--- src/rtl/hazard_scoreboard_if.sv ---
// Handshake/control bundle between the ID-stage pipeline and hazard_scoreboard.
// The pipeline side uses the master modport and the scoreboard uses the slave modport.
interface hazard_scoreboard_if #(
   parameter int RW   = 5,
   parameter int NSRC = 2
);
   // ID-stage instruction description
   logic              id_valid;
   logic [NSRC*RW-1:0] id_rs;
   logic [NSRC-1:0]   id_rs_used;
   logic [RW-1:0]     id_rd;
   logic              id_regwrite;
   logic              id_is_load;
   // pipeline events
   logic              ex_flush;
   logic              ihit;
   logic              dmem_req;
   logic              dhit;
   // latch controls back to the datapath
   logic              pc_write;
   logic              if_id_write;
   logic              if_id_flush;
   logic              id_ex_write;
   logic              id_ex_flush;
   logic              ex_mem_write;
   logic              stall;
   logic              hazard_detected;
   logic [1:0]        stall_cause;

   modport master (
      output id_valid, id_rs, id_rs_used, id_rd, id_regwrite, id_is_load,
      output ex_flush, ihit, dmem_req, dhit,
      input  pc_write, if_id_write, if_id_flush, id_ex_write, id_ex_flush,
      input  ex_mem_write, stall, hazard_detected, stall_cause
   );

   modport slave (
      input  id_valid, id_rs, id_rs_used, id_rd, id_regwrite, id_is_load,
      input  ex_flush, ihit, dmem_req, dhit,
      output pc_write, if_id_write, if_id_flush, id_ex_write, id_ex_flush,
      output ex_mem_write, stall, hazard_detected, stall_cause
   );
endinterface

--- src/rtl/hazard_scoreboard.sv ---
// Per-register distance scoreboard resolving memory freeze, branch flush, load-use and fetch-miss hazards.
// Define HAZARD_FWD_EN for the forwarding datapath (only loads are tracked, to LOAD_USE_DIST).
module hazard_scoreboard #(
   parameter int NREGS         = 32,
   parameter int NSRC          = 2,
   parameter int LOAD_USE_DIST = 1,
   parameter int NOFWD_DIST    = 3
) (
   input logic            CLK,
   input logic            nRST,
   hazard_scoreboard_if.slave hz
);
   localparam int RW   = $clog2(NREGS);
   localparam int MAXD = (LOAD_USE_DIST > NOFWD_DIST) ? LOAD_USE_DIST : NOFWD_DIST;
   localparam int CW   = (MAXD < 1) ? 1 : $clog2(MAXD + 1);

   logic [CW-1:0] cnt_q [NREGS];
   logic [CW-1:0] cnt_d [NREGS];

   logic          mem_wait;
   logic          data_haz;
   logic          issue;
   logic          set_en;
   logic [CW-1:0] set_dist;
   logic [RW-1:0] src;

   logic          pc_write_c;
   logic          if_id_write_c;
   logic          if_id_flush_c;
   logic          id_ex_write_c;
   logic          id_ex_flush_c;
   logic          ex_mem_write_c;
   logic          stall_c;
   logic          hazard_c;
   logic [1:0]    cause_c;

   assign mem_wait = hz.dmem_req & ~hz.dhit;

   // Operand check uses the pre-issue counts, so an instruction never waits on its own write.
   always_comb begin
      data_haz = 1'b0;
      src      = '0;
      for (int k = 0; k < NSRC; k++) begin
         src = hz.id_rs[k*RW +: RW];
         if (hz.id_rs_used[k] && (src != '0) && (cnt_q[src] != '0)) begin
            data_haz = 1'b1;
         end
      end
      data_haz = data_haz & hz.id_valid;
   end

   assign issue = hz.id_valid & ~mem_wait & ~hz.ex_flush & ~data_haz;

`ifdef HAZARD_FWD_EN
   assign set_en   = issue & hz.id_regwrite & hz.id_is_load & (hz.id_rd != '0);
   assign set_dist = CW'(LOAD_USE_DIST);
`else
   logic unused_is_load;
   assign unused_is_load = hz.id_is_load;
   assign set_en   = issue & hz.id_regwrite & (hz.id_rd != '0);
   assign set_dist = CW'(NOFWD_DIST);
`endif

   always_comb begin
      for (int r = 0; r < NREGS; r++) begin
         cnt_d[r] = cnt_q[r];
         if (!mem_wait && (cnt_q[r] != '0)) begin
            cnt_d[r] = cnt_q[r] - CW'(1);
         end
         if (set_en && (hz.id_rd == RW'(r))) begin
            cnt_d[r] = set_dist;
         end
      end
      cnt_d[0] = '0;
   end

   always_ff @(posedge CLK or negedge nRST) begin
      if (!nRST) begin
         for (int r = 0; r < NREGS; r++) begin
            cnt_q[r] <= '0;
         end
      end else begin
         for (int r = 0; r < NREGS; r++) begin
            cnt_q[r] <= cnt_d[r];
         end
      end
   end

   // Fixed priority: memory freeze, then branch flush, then data hazard, then fetch miss.
   always_comb begin
      pc_write_c     = 1'b1;
      if_id_write_c  = 1'b1;
      if_id_flush_c  = 1'b0;
      id_ex_write_c  = 1'b1;
      id_ex_flush_c  = 1'b0;
      ex_mem_write_c = 1'b1;
      stall_c        = 1'b0;
      hazard_c       = 1'b0;
      cause_c        = 2'd0;
      if (mem_wait) begin
         pc_write_c     = 1'b0;
         if_id_write_c  = 1'b0;
         id_ex_write_c  = 1'b0;
         ex_mem_write_c = 1'b0;
         stall_c        = 1'b1;
         cause_c        = 2'd1;
      end else if (hz.ex_flush) begin
         if_id_flush_c  = 1'b1;
         id_ex_flush_c  = 1'b1;
      end else if (data_haz) begin
         // IF/ID holds the dependent instruction even when the fetch also missed.
         pc_write_c     = 1'b0;
         if_id_write_c  = 1'b0;
         id_ex_flush_c  = 1'b1;
         stall_c        = 1'b1;
         hazard_c       = 1'b1;
         cause_c        = 2'd2;
      end else if (!hz.ihit) begin
         pc_write_c     = 1'b0;
         if_id_flush_c  = 1'b1;
         stall_c        = 1'b1;
         cause_c        = 2'd3;
      end
   end

   assign hz.pc_write        = pc_write_c;
   assign hz.if_id_write     = if_id_write_c;
   assign hz.if_id_flush     = if_id_flush_c;
   assign hz.id_ex_write     = id_ex_write_c;
   assign hz.id_ex_flush     = id_ex_flush_c;
   assign hz.ex_mem_write    = ex_mem_write_c;
   assign hz.stall           = stall_c;
   assign hz.hazard_detected = hazard_c;
   assign hz.stall_cause     = cause_c;
endmodule

--- src/flat_wrapper.sv ---
// flat-port wrapper written by rule: the top's interface ports become plain ports
module hazard_scoreboard_flat 
#(
   parameter int NREGS         = 32,
   parameter int NSRC          = 2,
   parameter int LOAD_USE_DIST = 1,
   parameter int NOFWD_DIST    = 3
)
  (CLK, nRST, hz_id_valid, hz_id_rs, hz_id_rs_used, hz_id_rd, hz_id_regwrite, hz_id_is_load, hz_ex_flush, hz_ihit, hz_dmem_req, hz_dhit, hz_pc_write, hz_if_id_write, hz_if_id_flush, hz_id_ex_write, hz_id_ex_flush, hz_ex_mem_write, hz_stall, hz_hazard_detected, hz_stall_cause);
  hazard_scoreboard_if #(.RW(5), .NSRC(NSRC)) hz_i ();
  input logic CLK;
  input logic nRST;
  input wire logic [$bits(hz_i.id_valid)-1:0] hz_id_valid;
  input wire logic [$bits(hz_i.id_rs)-1:0] hz_id_rs;
  input wire logic [$bits(hz_i.id_rs_used)-1:0] hz_id_rs_used;
  input wire logic [$bits(hz_i.id_rd)-1:0] hz_id_rd;
  input wire logic [$bits(hz_i.id_regwrite)-1:0] hz_id_regwrite;
  input wire logic [$bits(hz_i.id_is_load)-1:0] hz_id_is_load;
  input wire logic [$bits(hz_i.ex_flush)-1:0] hz_ex_flush;
  input wire logic [$bits(hz_i.ihit)-1:0] hz_ihit;
  input wire logic [$bits(hz_i.dmem_req)-1:0] hz_dmem_req;
  input wire logic [$bits(hz_i.dhit)-1:0] hz_dhit;
  output wire logic [$bits(hz_i.pc_write)-1:0] hz_pc_write;
  output wire logic [$bits(hz_i.if_id_write)-1:0] hz_if_id_write;
  output wire logic [$bits(hz_i.if_id_flush)-1:0] hz_if_id_flush;
  output wire logic [$bits(hz_i.id_ex_write)-1:0] hz_id_ex_write;
  output wire logic [$bits(hz_i.id_ex_flush)-1:0] hz_id_ex_flush;
  output wire logic [$bits(hz_i.ex_mem_write)-1:0] hz_ex_mem_write;
  output wire logic [$bits(hz_i.stall)-1:0] hz_stall;
  output wire logic [$bits(hz_i.hazard_detected)-1:0] hz_hazard_detected;
  output wire logic [$bits(hz_i.stall_cause)-1:0] hz_stall_cause;
  assign hz_i.id_valid = hz_id_valid;
  assign hz_i.id_rs = hz_id_rs;
  assign hz_i.id_rs_used = hz_id_rs_used;
  assign hz_i.id_rd = hz_id_rd;
  assign hz_i.id_regwrite = hz_id_regwrite;
  assign hz_i.id_is_load = hz_id_is_load;
  assign hz_i.ex_flush = hz_ex_flush;
  assign hz_i.ihit = hz_ihit;
  assign hz_i.dmem_req = hz_dmem_req;
  assign hz_i.dhit = hz_dhit;
  assign hz_pc_write = hz_i.pc_write;
  assign hz_if_id_write = hz_i.if_id_write;
  assign hz_if_id_flush = hz_i.if_id_flush;
  assign hz_id_ex_write = hz_i.id_ex_write;
  assign hz_id_ex_flush = hz_i.id_ex_flush;
  assign hz_ex_mem_write = hz_i.ex_mem_write;
  assign hz_stall = hz_i.stall;
  assign hz_hazard_detected = hz_i.hazard_detected;
  assign hz_stall_cause = hz_i.stall_cause;
  hazard_scoreboard #(.NREGS(NREGS), .NSRC(NSRC), .LOAD_USE_DIST(LOAD_USE_DIST), .NOFWD_DIST(NOFWD_DIST)) u_core (.CLK(CLK), .nRST(nRST), .hz(hz_i));
endmodule
--- config.mk ---
export PLATFORM = asap7
export DESIGN_NAME = hazard_scoreboard_flat
export DESIGN_NICKNAME = d
export VERILOG_FILES = /design/src/rtl/hazard_scoreboard_if.sv /design/src/rtl/hazard_scoreboard.sv /design/src/flat_wrapper.sv
export SDC_FILE = /design/constraint.sdc
export NUM_CORES = 1
export LEC_CHECK = 0
export ABC_CLOCK_PERIOD_IN_PS = 510
export BUFFER_PORTS_ARGS = -buffer_cell BUFx4_ASAP7_75t_R
export CAP_MARGIN = 20
export CORE_MARGIN = 2.5
export CORE_UTILIZATION = 55
export CORNER = TC
export DETAILED_ROUTE_END_ITERATION = 7
export HOLD_SLACK_MARGIN = 5.0
export PLACE_DENSITY_LB_ADDON = 0.12
export RECOVER_POWER = 50
export REMOVE_ABC_BUFFERS = 1
export SLEW_MARGIN = 20
export SYNTH_ARGS = -nofsm -noshare
export SYNTH_HDL_FRONTEND = slang
export SYNTH_SLANG_ARGS = --single-unit
--- constraint.sdc ---
# times in ps, capacitances in fF
create_clock -name CLK -period 510 [get_ports CLK]
set_input_delay 0 -clock CLK [delete_from_list [all_inputs] [get_ports CLK]]
set_output_delay 0 -clock CLK [all_outputs]
set_load 2 [all_outputs]
# Word-level counts from Yosys, hierarchy flattened

Cells that the tools add are included.
Widths: inputs -> output; s select.

Add/sub/neg operators: 31
Order comparisons: 2
Equal/unequal tests: 31
Muxes and demuxes: 94
Bitwise operators: 13
Reduce and logical (&&, ||, !) cells: 134

Operators with widths:

| cell                | number |
|---|---|
| $mux 2              | 70 |
| $reduce_bool 2->1   | 64 |
| $eq 5x5->1 const B  | 16 |
| $logic_and 1x1->1   | 66 |
| $sub 2x1->2 const B | 31 |
| $eq 5x4->1 const B  | 8 |
| $mux 1              | 22 |
| $bmux 2 s5          | 2 |
| $eq 5x3->1 const B  | 4 |
| $reduce_bool 5->1   | 3 |
| $ge 6x6->1 const B  | 2 |
| $not 5->6           | 2 |
| $eq 5x2->1 const B  | 2 |
| $and 1x1->1         | 7 |
| $eq 5x1->1 const B  | 1 |
| $not 1->1           | 4 |
| $logic_not 1->1     | 1 |

Flip-flop bits (word level): 62
Input bits: 26
Output and inout port bits: 10
Word-level logic and storage cells: 336

# Depth between registers and ports, before layout

Gate-level depths: netlist of the first run.

Depth after elaboration: 15
Mapped depth: 10
Gate-level depth less buffers: 7

# Worst setup path after synthesis of the first run

OpenSTA, ideal clock, no wires.

Kind: register to register
Start point: register u_core.cnt_q[48] (netlist name)
End point: register u_core.cnt_q[20] (netlist name)
Library setup time: 21.5 ps
Arrival time: 316.2 ps
Data required time: 488.5 ps
Slack: 172.3 ps
Cell stages (with the launch flop): 9
Path buffers: 1
Period minus slack after synthesis: 337.7 ps
Cells stage by stage: DFFASRHQNx1 -> AND4x1 -> NOR2x1 -> OA211x2 -> OR4x1 -> OA211x2 -> AOI22x1 -> BUFx3 -> AO221x1

Longest elaborated chain between the ends: 14
Elaborated cells on any way between the ends: 20
Classes of those cells: mux: 9; bitwise: 5; reduce/logical: 6

Ends and longest elaborated chain:

| what                                        | RTL line                | source |
|---|---|---|
| start: declaration                          | hazard_scoreboard.sv:17 | `logic [CW-1:0] cnt_q [NREGS];` |
| start signal: indexed assignment            | hazard_scoreboard.sv:84 | `cnt_q[r] <= cnt_d[r];` |
| $bmux 2 s5                                  | hazard_scoreboard.sv:45 | `if (hz.id_rs_used[k] && (src != '0) && (cnt_q[src] != '0)) begin` |
| $mux 2 (implied by the code) (2 in series)  | hazard_scoreboard.sv:45 |  |
| $reduce_bool 2->1                           | hazard_scoreboard.sv:45 |  |
| $logic_and 1x1->1                           | hazard_scoreboard.sv:45 |  |
| $mux 1                                      | hazard_scoreboard.sv:45 |  |
| $mux 1 *                                    | hazard_scoreboard.sv:45 |  |
| $and 1x1->1 *                               | hazard_scoreboard.sv:49 | `data_haz = data_haz & hz.id_valid;` |
| $not 1->1 *                                 | hazard_scoreboard.sv:52 | `assign issue = hz.id_valid & ~mem_wait & ~hz.ex_flush & ~data_haz;` |
| $and 1x1->1 *                               | hazard_scoreboard.sv:52 |  |
| $and 1x1->1 * (2 in series)                 | hazard_scoreboard.sv:60 | `assign set_en = issue & hz.id_regwrite & (hz.id_rd != '0);` |
| $logic_and 1x1->1 *                         | hazard_scoreboard.sv:70 | `if (set_en && (hz.id_rd == RW'(r))) begin` |
| $mux 2 or $reduce_bool 2->1 (tied branches) | --                      |  |

Every way passes the cells marked *; elsewhere a longest branch is shown, timed or not. The select of a mux whose other input is x is not followed.
A chain may end at the register's enable or synchronous reset.

# Worst setup path in the final report of the first run

Start point: register u_core.cnt_q[48] (netlist name)
End point: output hz_stall_cause[1]

Longest elaborated chain between the ends: 11
Elaborated cells on any way between the ends: 16
Classes of those cells: mux: 11; bitwise: 1; reduce/logical: 4

Ends and longest elaborated chain:

| what                                       | RTL line                 | source |
|---|---|---|
| $bmux 2 s5                                 | hazard_scoreboard.sv:45  |  |
| $mux 2 (implied by the code) (2 in series) | hazard_scoreboard.sv:45  |  |
| $reduce_bool 2->1                          | hazard_scoreboard.sv:45  |  |
| $logic_and 1x1->1                          | hazard_scoreboard.sv:45  |  |
| $mux 1                                     | hazard_scoreboard.sv:45  |  |
| $mux 1 *                                   | hazard_scoreboard.sv:45  |  |
| $and 1x1->1 *                              | hazard_scoreboard.sv:49  |  |
| $mux 2 *                                   | hazard_scoreboard.sv:110 | `end else if (data_haz) begin` |
| $mux 2 *                                   | hazard_scoreboard.sv:107 | `end else if (hz.ex_flush) begin` |
| $mux 2 *                                   | hazard_scoreboard.sv:100 | `if (mem_wait) begin` |
| end: declaration                           | flat_wrapper.sv:31       | `output wire logic [$bits(hz_i.stall_cause)-1:0] hz_stall_cause;` |

Marked as above.

==> flow_metrics.py, run 1 <==
metrics = {
    "sta": {
        "setup_viol": 0,
        "drv_slew": 0,
        "final.setup.worst_slack_ps": 32.20,
        "clock_skew_ps": 6.465,
        "rsz0062_at_grt": "false",
        "period_needed_ps": 477.8,
        "worst_pin_slew_ps": 315.8,
        "slew_headroom_pct": 1.302,
        "fmax_mhz": 2093,
        "finalHoldViolations": 0,
        "holdWs_ps": 14.28,
        "tns_ps": 0,
        "fin_crit_sh_pct": 93.69,
    },
    "critical_path": {
        "critical_path.startpoint": "u_core.cnt_q[48]",
        "path_class": "flop to output port",
        "worstSetupEndpoint": "hz_stall_cause[1]",
        "cp.required_ps": 510,
        "r2r_slack_ps": 103,
        "ff2ff_path_depth": 8,
        "timing.rr.start": "u_core.cnt_q[48]",
        "r2r-end": "u_core.cnt_q[46]",
        "end_kind": "output port",
        "startpoint_type": "flop",
        "crit_fanout": 70,
        "cp_data_arrival_time_ps": 478,
    },
    "power_and_ir_drop": {
        "pwr-share-seq_pct": 33.6,
        "ir_drop_v": 0.001947,
        "combPwrFrac_pct": 24.3,
        "intPower_mw": 0.1461,
        "netSwitchingFraction_pct": 37.99,
        "p_per_area_nw_per_um2": 3382,
        "p_leak_nw": 52.35,
        "power_switching_mw": 0.08955,
        "clock_power_share_pct": 42.1,
    },
    "route": {
        "drt_first_pass_iters": 4,
        "vias": 4979,
        "drc": 0,
        "routed_wirelength_um": 1439,
        "wl_per_cell_um": 2.210,
        "vias_per_cell": 7.648,
        "wl_m2_um": 469,
        "wl_m3_um": 702,
        "ant_nets": 0,
        "m4_length_um": 226,
        "drt_iter0_drc": 115,
    },
    "synthesis": {
        "yosysMostFrequentCell": "AND3x1",
        "yosys.area.top_type": "DFFASRHQNx1",
        "ys_seq_area_share_pct": 38.67,
        "synth_area_per_cell_um2": 0.1269,
        "yosys_warnings": 1,
        "synth_top_flop_cell": "DFFASRHQNx1",
        "async_flop_share_pct": 100.0,
        "yosysUniqueCellTypes": 28,
        "yosys-top-cells-area": "DFFASRHQNx1 39%, AND3x1 10%, AO21x1 9.8%, AOI21x1 4.8%, OAI21x1 4.6%",
        "ys_ff_latch": 62,
        "netlist_top_cells_count": "70 x AND3x1, 68 x AO21x1, 62 x DFFASRHQNx1",
        "synth_top_cell_area_share_pct": 38.67,
        "synth_area_um2": 60.78,
        "synthCells": 479,
    },
    "placed_design": {
        "numPortBuffers": 34,
        "gp_congestion": 0.5667,
        "dpl.hpwl_um": 979.7,
        "post-place-ws_ps": 129.7,
    },
    "die": {
        "die_area_um2": 240.6,
        "io_pins": 36,
        "fp-row-count": 38,
        "die_w_um": 15.51,
        "initial_core_util_pct": 56.84,
        "coreArea_um2": 106.9,
        "fp.dieH_um": 15.51,
    },
    "clock_tree": {
        "cts_root_buf": "BUFx2",
        "cts_buffer_depth": 2,
        "h-tree-depth": 3,
        "clock_latency_ps": 64,
        "cts-buffers-inserted": 9,
        "cts_tree": "built",
        "post-cts-setup-buffer-count": 0,
        "clock-sinks": 62,
        "clk_pin_slew_worst_paths_ps": 31,
    },
    "final_layout": {
        "diodes": 0,
        "final_nets": 597,
        "drive_gt1_share_pct": 19.65,
        "area_delta_synth_final_pct": 14.68,
        "largest_reg_flops": 62,
        "reg_top3": "u_core.cnt_q (62)",
        "largest-register": "u_core.cnt_q",
    },
    "run": {
        "drv_cap": 0,
    },
    "grt": {
        "grt_pass1_wl_um": 2222,
        "grt_max_degree": 71,
        "overflow": 0,
        "track_usage_pct": 7.098,
        "grt_pass1_vias": 4375,
    },
    "min_path": {
        "min_path_type": "input pin to flop",
        "holdPathStages": 4,
    },
    "status": {
        "outcome": "finished, final reports clean",
    },
}
## cell usage in the layout, fill, tap and decap left out, drive strengths merged, types with 15 or more instances in the layout
cell type	Yosys	routed
TIEHI	1	62
DFFASRHQN	62	62
AND4	19	19
AO21	68	68
AND3	70	70
INV	62	64
BUF	32	65
OA21	15	15
OAI21	24	24
OR3	28	28
AOI21	25	25
## worst min-delay path by stage
| stage | from | slack [ps] | end |
|---|---|---|---|
| finish | hz_id_rd[4] | 14 | u_core.cnt_q[11] |
| global route | hz_id_rd[4] | 10 | u_core.cnt_q[18] |
| CTS | hz_id_rd[0] | 6 | u_core.cnt_q[44] |
| detailed placement | nRST | 34 | u_core.cnt_q[39] |
| global placement | nRST | 33 | u_core.cnt_q[39] |
| floorplan | nRST | -21 | u_core.cnt_q[0] |
## power by group through the flow
stage	sequential (mW)	combinational, mW	clock, mW
6_report	0.0791	0.0573	0.0993
5_1_grt	0.0791	0.0597	0.105
4_1_cts	0.0791	0.0569	0.0999
3_5_place_dp	0.0820	0.0551	0
3_3_place_gp	0.0820	0.0549	0
2_1_floorplan	0.0819	0.0327	0
## layer usage
metal  GRT usage [%]  vias to the layer above  part of all wire [%]
M7                 0                        -                     0
M6                 0                        0                     0
M5             2.017                        0                   2.8
M4             2.884                       41                    16
M3             13.70                      407                    49
M2             15.98                     2697                    33
M1                 -                     1834                     -
## worst max-delay path: stages, from the launching register on
cell and delay (ps):
DFFASRHQNx1 83, AND4x1 41, NOR2x1 10, OA211x2 37, OR4x1 37, OA211x2 37
AOI22x1 17, BUFx6f 38, AOI211x1 41, BUFx4 39
## logic make-up (layout without fill, tap and decap cells)
family	after synthesis	in the layout	share of synthesized area, %
compound gates	162	162	28.52
simple gates	160	160	24.27
buf+inv	94	129	8.467
flops	62	62	38.67
other cells	1	62	0.07196
## metrics by stage
stage                     cells  power [mW]  cell area [um2]  utilization (%)
final                       651      0.2357            69.71            65.19
after global routing        651      0.2441            69.71            65.19
after CTS                   649      0.2360            69.69            65.18
after detailed placement    621      0.1371            67.10            62.75
after global placement      621      0.1368            67.10            62.75
after floorplan             508      0.1146            61.08                -
## cell type report
cell class / instances / area (um2)
Tie cell: 62 / 2.712
Timing Repair Buffer: 52 / 4.870
Sequential cell: 62 / 23.50
Fill cell: 591 / 37.22
Clock buffer: 13 / 1.385
Tap cell: 76 / 2.216
Inverter: 62 / 2.770
Multi-Input combinational cell: 322 / 32.09
Clock inverter: 2 / 0.1604
## timing repair
item,in CTS,in global routing
hold buffers,13,2
endpoints found under the hold margin,80,7
setup endpoints to repair,0,0
(Power assumes the default switching activity.)
==> run 2, diff against run 1 <==
CORE_MARGIN = not set   (was 2.5)
==> run 2 against run 1 <==
Fmax increased by 0.82%. Sequential share of layout area is 0.15 points higher. Count of clock-buffer cells in the layout is 2 higher. Utilization decreased by 0.62 points. Clock power fell by 7.0%. Clock skew decreased by 0.12 ps. Total power shrank 3.2%. Global-route usage up 3.9 points. Sequential cell count is the same. Cell count shrank 0.31%. Largest cell class unchanged. Highest routed layer unchanged.
==> flow_metrics.py, run 2 (same netlist as run 1, synthesis figures left out) <==
metrics = {
    "status": {
        "outcome": "finished, final reports clean",
    },
    "power_and_ir_drop": {
        "p_leak_nw": 51.89,
        "p_per_area_nw_per_um2": 3287,
        "finalPower_mw": 0.2281,
        "ir_drop_v": 0.001380,
    },
    "final_layout": {
        "layout_commonest_cell": "AND3x1",
        "reg_top3": "u_core.cnt_q (62)",
        "nFillCells": 617,
        "register_area_um2": 23.50,
        "final_area_um2": 69.40,
        "largest_reg_flops": 62,
        "area_delta_synth_final_pct": 14.18,
        "drive_gt1_share_pct": 19.37,
        "diodes": 0,
        "multi_input_area_um2": 32.09,
        "stdcell_count": 649,
        "largest-register": "u_core.cnt_q",
        "final_cell_mix": "70 x AND3x1, 68 x AO21x1, 62 x DFFASRHQNx1, 62 x TIEHIx1, 58 x INVx1",
        "final_nets": 595,
    },
    "critical_path": {
        "r2r_slack_ps": 109,
        "cp_data_arrival_time_ps": 474,
        "ff2ff_path_depth": 8,
        "path_class": "flop to output port",
        "cp_common_cell": "OA211x2",
        "end_kind": "output port",
        "critical_path.startpoint": "u_core.cnt_q[48]",
        "crit_fanout": 44,
        "timing.rr.start": "u_core.cnt_q[48]",
        "cp.required_ps": 510,
        "worstSetupEndpoint": "hz_stall_cause[1]",
        "slowest_delay_ps": 82,
        "cp_cell_sequence": "AND4x1 > NOR2x1 > OA211x2 > OR4x1 > OA211x2 > AOI22x1 > BUFx3 > AOI211x1 > BUFx4",
        "r2r-end": "u_core.cnt_q[20]",
        "cpMaxStageDelayCell": "DFFASRHQNx1",
        "startpoint_type": "flop",
    },
    "route": {
        "vias_per_cell": 7.508,
        "drc": 0,
        "vias": 4873,
        "routed_wirelength_um": 1354,
        "drt_first_pass_iters": 4,
        "wl_per_cell_um": 2.086,
        "drt_iter0_drc": 112,
        "ant_nets": 0,
    },
    "clock_tree": {
        "cts_tree": "built",
        "clock_latency_ps": 63,
        "cts_root_buf": "BUFx2",
        "cts_buffer_depth": 2,
        "cts-buffers-inserted": 9,
        "clock-sinks": 62,
        "h-tree-depth": 3,
        "hold_buffers": 10,
        "clk_pin_slew_worst_paths_ps": 31,
        "post-cts-setup-buffer-count": 0,
    },
    "grt": {
        "overflow": 0,
        "track_usage_pct": 11.00,
        "grt_pass1_vias": 4530,
        "grt_pass1_wl_um": 2155,
        "grt_max_degree": 63,
    },
    "die": {
        "fp-row-count": 38,
        "fp.dieH_um": 12.51,
        "die_area_um2": 156.6,
        "coreArea_um2": 107.5,
        "initial_core_util_pct": 56.55,
        "die_w_um": 12.51,
        "io_pins": 36,
    },
    "placed_design": {
        "dp_cells": 623,
        "gp_congestion": 0.6155,
        "postPlaceCellArea_um2": 67.21,
        "numPortBuffers": 34,
        "dpl.hpwl_um": 933.4,
        "post-place-ws_ps": 116.2,
    },
    "sta": {
        "rsz0062_at_grt": "false",
        "final.setup.worst_slack_ps": 36.10,
        "slew_headroom_pct": 8.416,
        "drv_slew": 0,
        "period_needed_ps": 473.9,
        "fin_crit_sh_pct": 92.92,
        "clock_skew_ps": 6.344,
        "fmax_mhz": 2110,
        "setup_viol": 0,
        "finalHoldViolations": 0,
        "worst_pin_slew_ps": 293.1,
    },
    "run": {
        "drv_cap": 0,
    },
    "min_path": {
        "min_path_type": "input pin to flop",
    },
}
[run 2: changes by cell type in the layout (fill, tap and decap cells not counted)]
cell / delta
BUFx3: +2
BUFx6f: -1
INVx4: -1
INVx3: -1
BUFx8: -1
[run 2: worst min-delay path by stage]
stage                            from                to  slack (ps)  depth (start not counted)
after floorplan                  nRST   u_core.cnt_q[0]         -21                          0
after global placement           nRST  u_core.cnt_q[14]          33                          1
after detailed placement         nRST  u_core.cnt_q[16]          34                          1
after CTS                 hz_id_rd[2]  u_core.cnt_q[35]           6                          4
after global routing      hz_id_rd[4]  u_core.cnt_q[14]           6                          4
final                     hz_id_rd[4]  u_core.cnt_q[23]           9                          4
[run 2: per-stage QoR]
step / TNS, ps / hold slack, ps / utilization (%)
CTS: 0 / 5.531 / 64.64
floorplan: -2561 / -21.16 / -
detailed placement: 0 / 34.04 / 62.53
finish: 0 / 8.565 / 64.57
global route: 0 / 5.730 / 64.57
global placement: 0 / 33.14 / 62.53
[run 2: layer usage]
layer / global-route usage, % / wire, um / vias to the layer above
M7: 0 / 0 / -
M6: 0 / 0 / 0
M5: 3.231 / 38 / 0
M4: 2.240 / 172 / 39
M3: 22.96 / 679 / 345
M2: 25.34 / 463 / 2659
M1: - / - / 1830
[run 2: cell type report]
type | count | share of cell area (%)
clock buffer | 15 | 2.059
inverter | 62 | 3.992
multi-input combinational | 322 | 46.24
sequential | 62 | 33.87
tap | 76 | 3.193
tie | 62 | 3.908
timing repair buffer | 50 | 6.744
[run 2: critical path, delay by kind of cell (launching register included)]
family,cells,cell delay [ps]
compound gates,4,131
simple gates,3,89
buf+inv,2,89
flops,1,82
[run 2: power by group]
group	leakage [nW]	switching [mW]	internal, mW
Clock	1.60	0.0479	0.0444
Combinational	41.6	0.0358	0.0208
Sequential	8.69	0.00102	0.0782
==> run 3, diff against run 2 <==
REMOVE_ABC_BUFFERS = not set   (was 1)
==> run 3 against run 2 <==
Final area barely moved. Total power grew 0.40%. Sequential power about the same. Register-to-register slack better by 8 ps. Worst setup slack better by 8.7 ps. Via count up 1.3%. Clock power rose by 0.8%. Combinational power about the same. Clock skew fell by 0.84 ps. Largest cell class unchanged.
==> flow_metrics.py, run 3 (same netlist as run 1, synthesis figures left out) <==
metrics = {
    "status": {
        "outcome": "finished, final reports clean",
    },
    "final_layout": {
        "drive_gt1_share_pct": 19.37,
        "fin_util_pct": 64.61,
        "multi_input_area_um2": 32.09,
        "final_nets": 595,
        "area_delta_synth_final_pct": 14.25,
        "register_area_um2": 23.50,
        "layout_commonest_cell": "AND3x1",
        "final_cell_mix": "70 x AND3x1, 68 x AO21x1, 62 x DFFASRHQNx1, 62 x TIEHIx1, 58 x INVx1",
        "stdcell_count": 649,
        "reg_top3": "u_core.cnt_q (62)",
        "largest-register": "u_core.cnt_q",
        "largest_reg_flops": 62,
        "nFillCells": 663,
        "diodes": 0,
    },
    "clock_tree": {
        "clk_pin_slew_worst_paths_ps": 30,
        "cts_tree": "built",
        "clock-sinks": 62,
        "cts_buffer_depth": 2,
        "cts-buffers-inserted": 9,
        "hold_buffers": 11,
        "clock_latency_ps": 63,
        "post-cts-setup-buffer-count": 0,
        "cts_root_buf": "BUFx2",
        "h-tree-depth": 3,
    },
    "die": {
        "io_pins": 36,
        "die_w_um": 12.51,
        "die_area_um2": 156.6,
        "fp-row-count": 38,
        "initial_core_util_pct": 56.55,
        "fp.dieH_um": 12.51,
        "coreArea_um2": 107.5,
    },
    "route": {
        "routed_wirelength_um": 1370,
        "ant_nets": 0,
        "wl_m3_um": 670,
        "m4_length_um": 194,
        "wl_per_cell_um": 2.111,
        "vias": 4938,
        "drc": 0,
        "drt_first_pass_iters": 4,
        "vias_per_cell": 7.609,
        "wl_m2_um": 482,
        "drt_iter0_drc": 149,
    },
    "sta": {
        "worst_pin_slew_ps": 294.6,
        "fin_crit_sh_pct": 91.22,
        "slew_headroom_pct": 7.923,
        "rsz0062_at_grt": "false",
        "drv_slew": 0,
        "tns_ps": 0,
        "clock_skew_ps": 5.503,
        "fmax_mhz": 2150,
        "setup_viol": 0,
        "finalHoldViolations": 0,
        "period_needed_ps": 465.2,
    },
    "min_path": {
        "min_path_type": "input pin to flop",
        "holdPathStages": 4,
        "whs_endpoint": "u_core.cnt_q[41]",
        "min-delay-start": "hz_id_rd[0]",
    },
    "power_and_ir_drop": {
        "ir_drop_v": 0.001596,
        "p_per_area_nw_per_um2": 3298,
        "p_leak_nw": 51.93,
    },
    "critical_path": {
        "end_kind": "output port",
        "slowest_delay_ps": 83,
        "path_class": "flop to output port",
        "cp_top_family": "compound AO/OA/AOI/OAI gates",
        "cp_cell_sequence": "AND4x1 > NOR2x1 > OA211x2 > OR4x1 > OA211x2 > AOI22x1 > BUFx6f > AOI211x1 > BUFx4",
        "ff2ff_path_depth": 8,
        "cpMaxStageDelayCell": "DFFASRHQNx1",
        "startpoint_type": "flop",
        "cp_data_arrival_time_ps": 465,
        "r2r_slack_ps": 117,
        "cp.required_ps": 510,
        "r2r-end": "u_core.cnt_q[46]",
        "timing.rr.start": "u_core.cnt_q[48]",
        "cp_common_cell": "OA211x2",
        "crit_buf_inv": 2,
        "crit_fanout": 70,
    },
    "grt": {
        "grt_pass1_wl_um": 2175,
        "grt_max_degree": 71,
        "overflow": 0,
        "track_usage_pct": 11.08,
        "grt_pass1_vias": 4444,
    },
    "placed_design": {
        "dp_cells": 621,
        "numPortBuffers": 34,
        "gp_congestion": 0.5878,
        "dpl.hpwl_um": 923.9,
    },
    "run": {
        "drv_cap": 0,
    },
}
## run 3: cell types whose count changed in the layout (fill, tap and decap cells not counted)
cell,delta
BUFx2,+1
BUFx6f,+1
BUFx3,-2
## run 3: report_power, final
group          leakage [nW]  total [mW]  internal (mW)  switching (mW)
combinational          41.6      0.0569         0.0209          0.0360
sequential             8.69      0.0792         0.0782         0.00102
clock                  1.60      0.0930         0.0445          0.0485
total                  51.9       0.229          0.143          0.0855
## run 3: worst max-delay path by stage
stage	startpoint	endpoint	slack (ps)	depth (start not counted)
finish	u_core.cnt_q[48]	hz_stall_cause[1]	45	9
CTS	u_core.cnt_q[48]	hz_stall_cause[1]	55	9
floorplan	u_core.cnt_q[48]	u_core.cnt_q[20]	172	8
global route	u_core.cnt_q[48]	hz_stall_cause[1]	29	9
global placement	u_core.cnt_q[48]	hz_stall_cause[1]	132	9
detailed placement	u_core.cnt_q[48]	hz_stall_cause[1]	128	9
## run 3: per-stage QoR
stage               worst slack [ps]  power, mW  area [um2]  hold WS, ps
global route                   29.42     0.2373       69.44        5.251
global placement               131.6     0.1366       67.10        35.31
CTS                            55.26     0.2286       69.43        7.924
finish                         44.78     0.2291       69.44        8.924
detailed placement             127.8     0.1370       67.10        34.14
floorplan                      172.3     0.1220       63.45       -21.16
## run 3: metal layers
layer	global-route usage, %	share of wire, %	up-vias
M4	3.151	14	26
M6	0	0	0
M5	2.127	1.7	2
M3	22.02	49	370
M7	0	0	-
M2	27.05	35	2710
M1	-	-	1830
## run 3: area by class of cell
type	count	share of cell area (%)
inverters	62	3.989
tie cells	62	3.905
multi-input cells	322	46.21
clock buffers	15	2.058
flip-flops and latches	62	33.84
repair buffers	50	6.802
well taps	76	3.191
## run 3: worst register-to-register path: stages (launching register included)
cell	delay [ps]
DFFASRHQNx1	83
AND4x1	42
NOR2x1	11
OA211x2	37
OR4x1	37
OA211x2	37
AOI22x1	17
BUFx6f	45
AO221x1	67
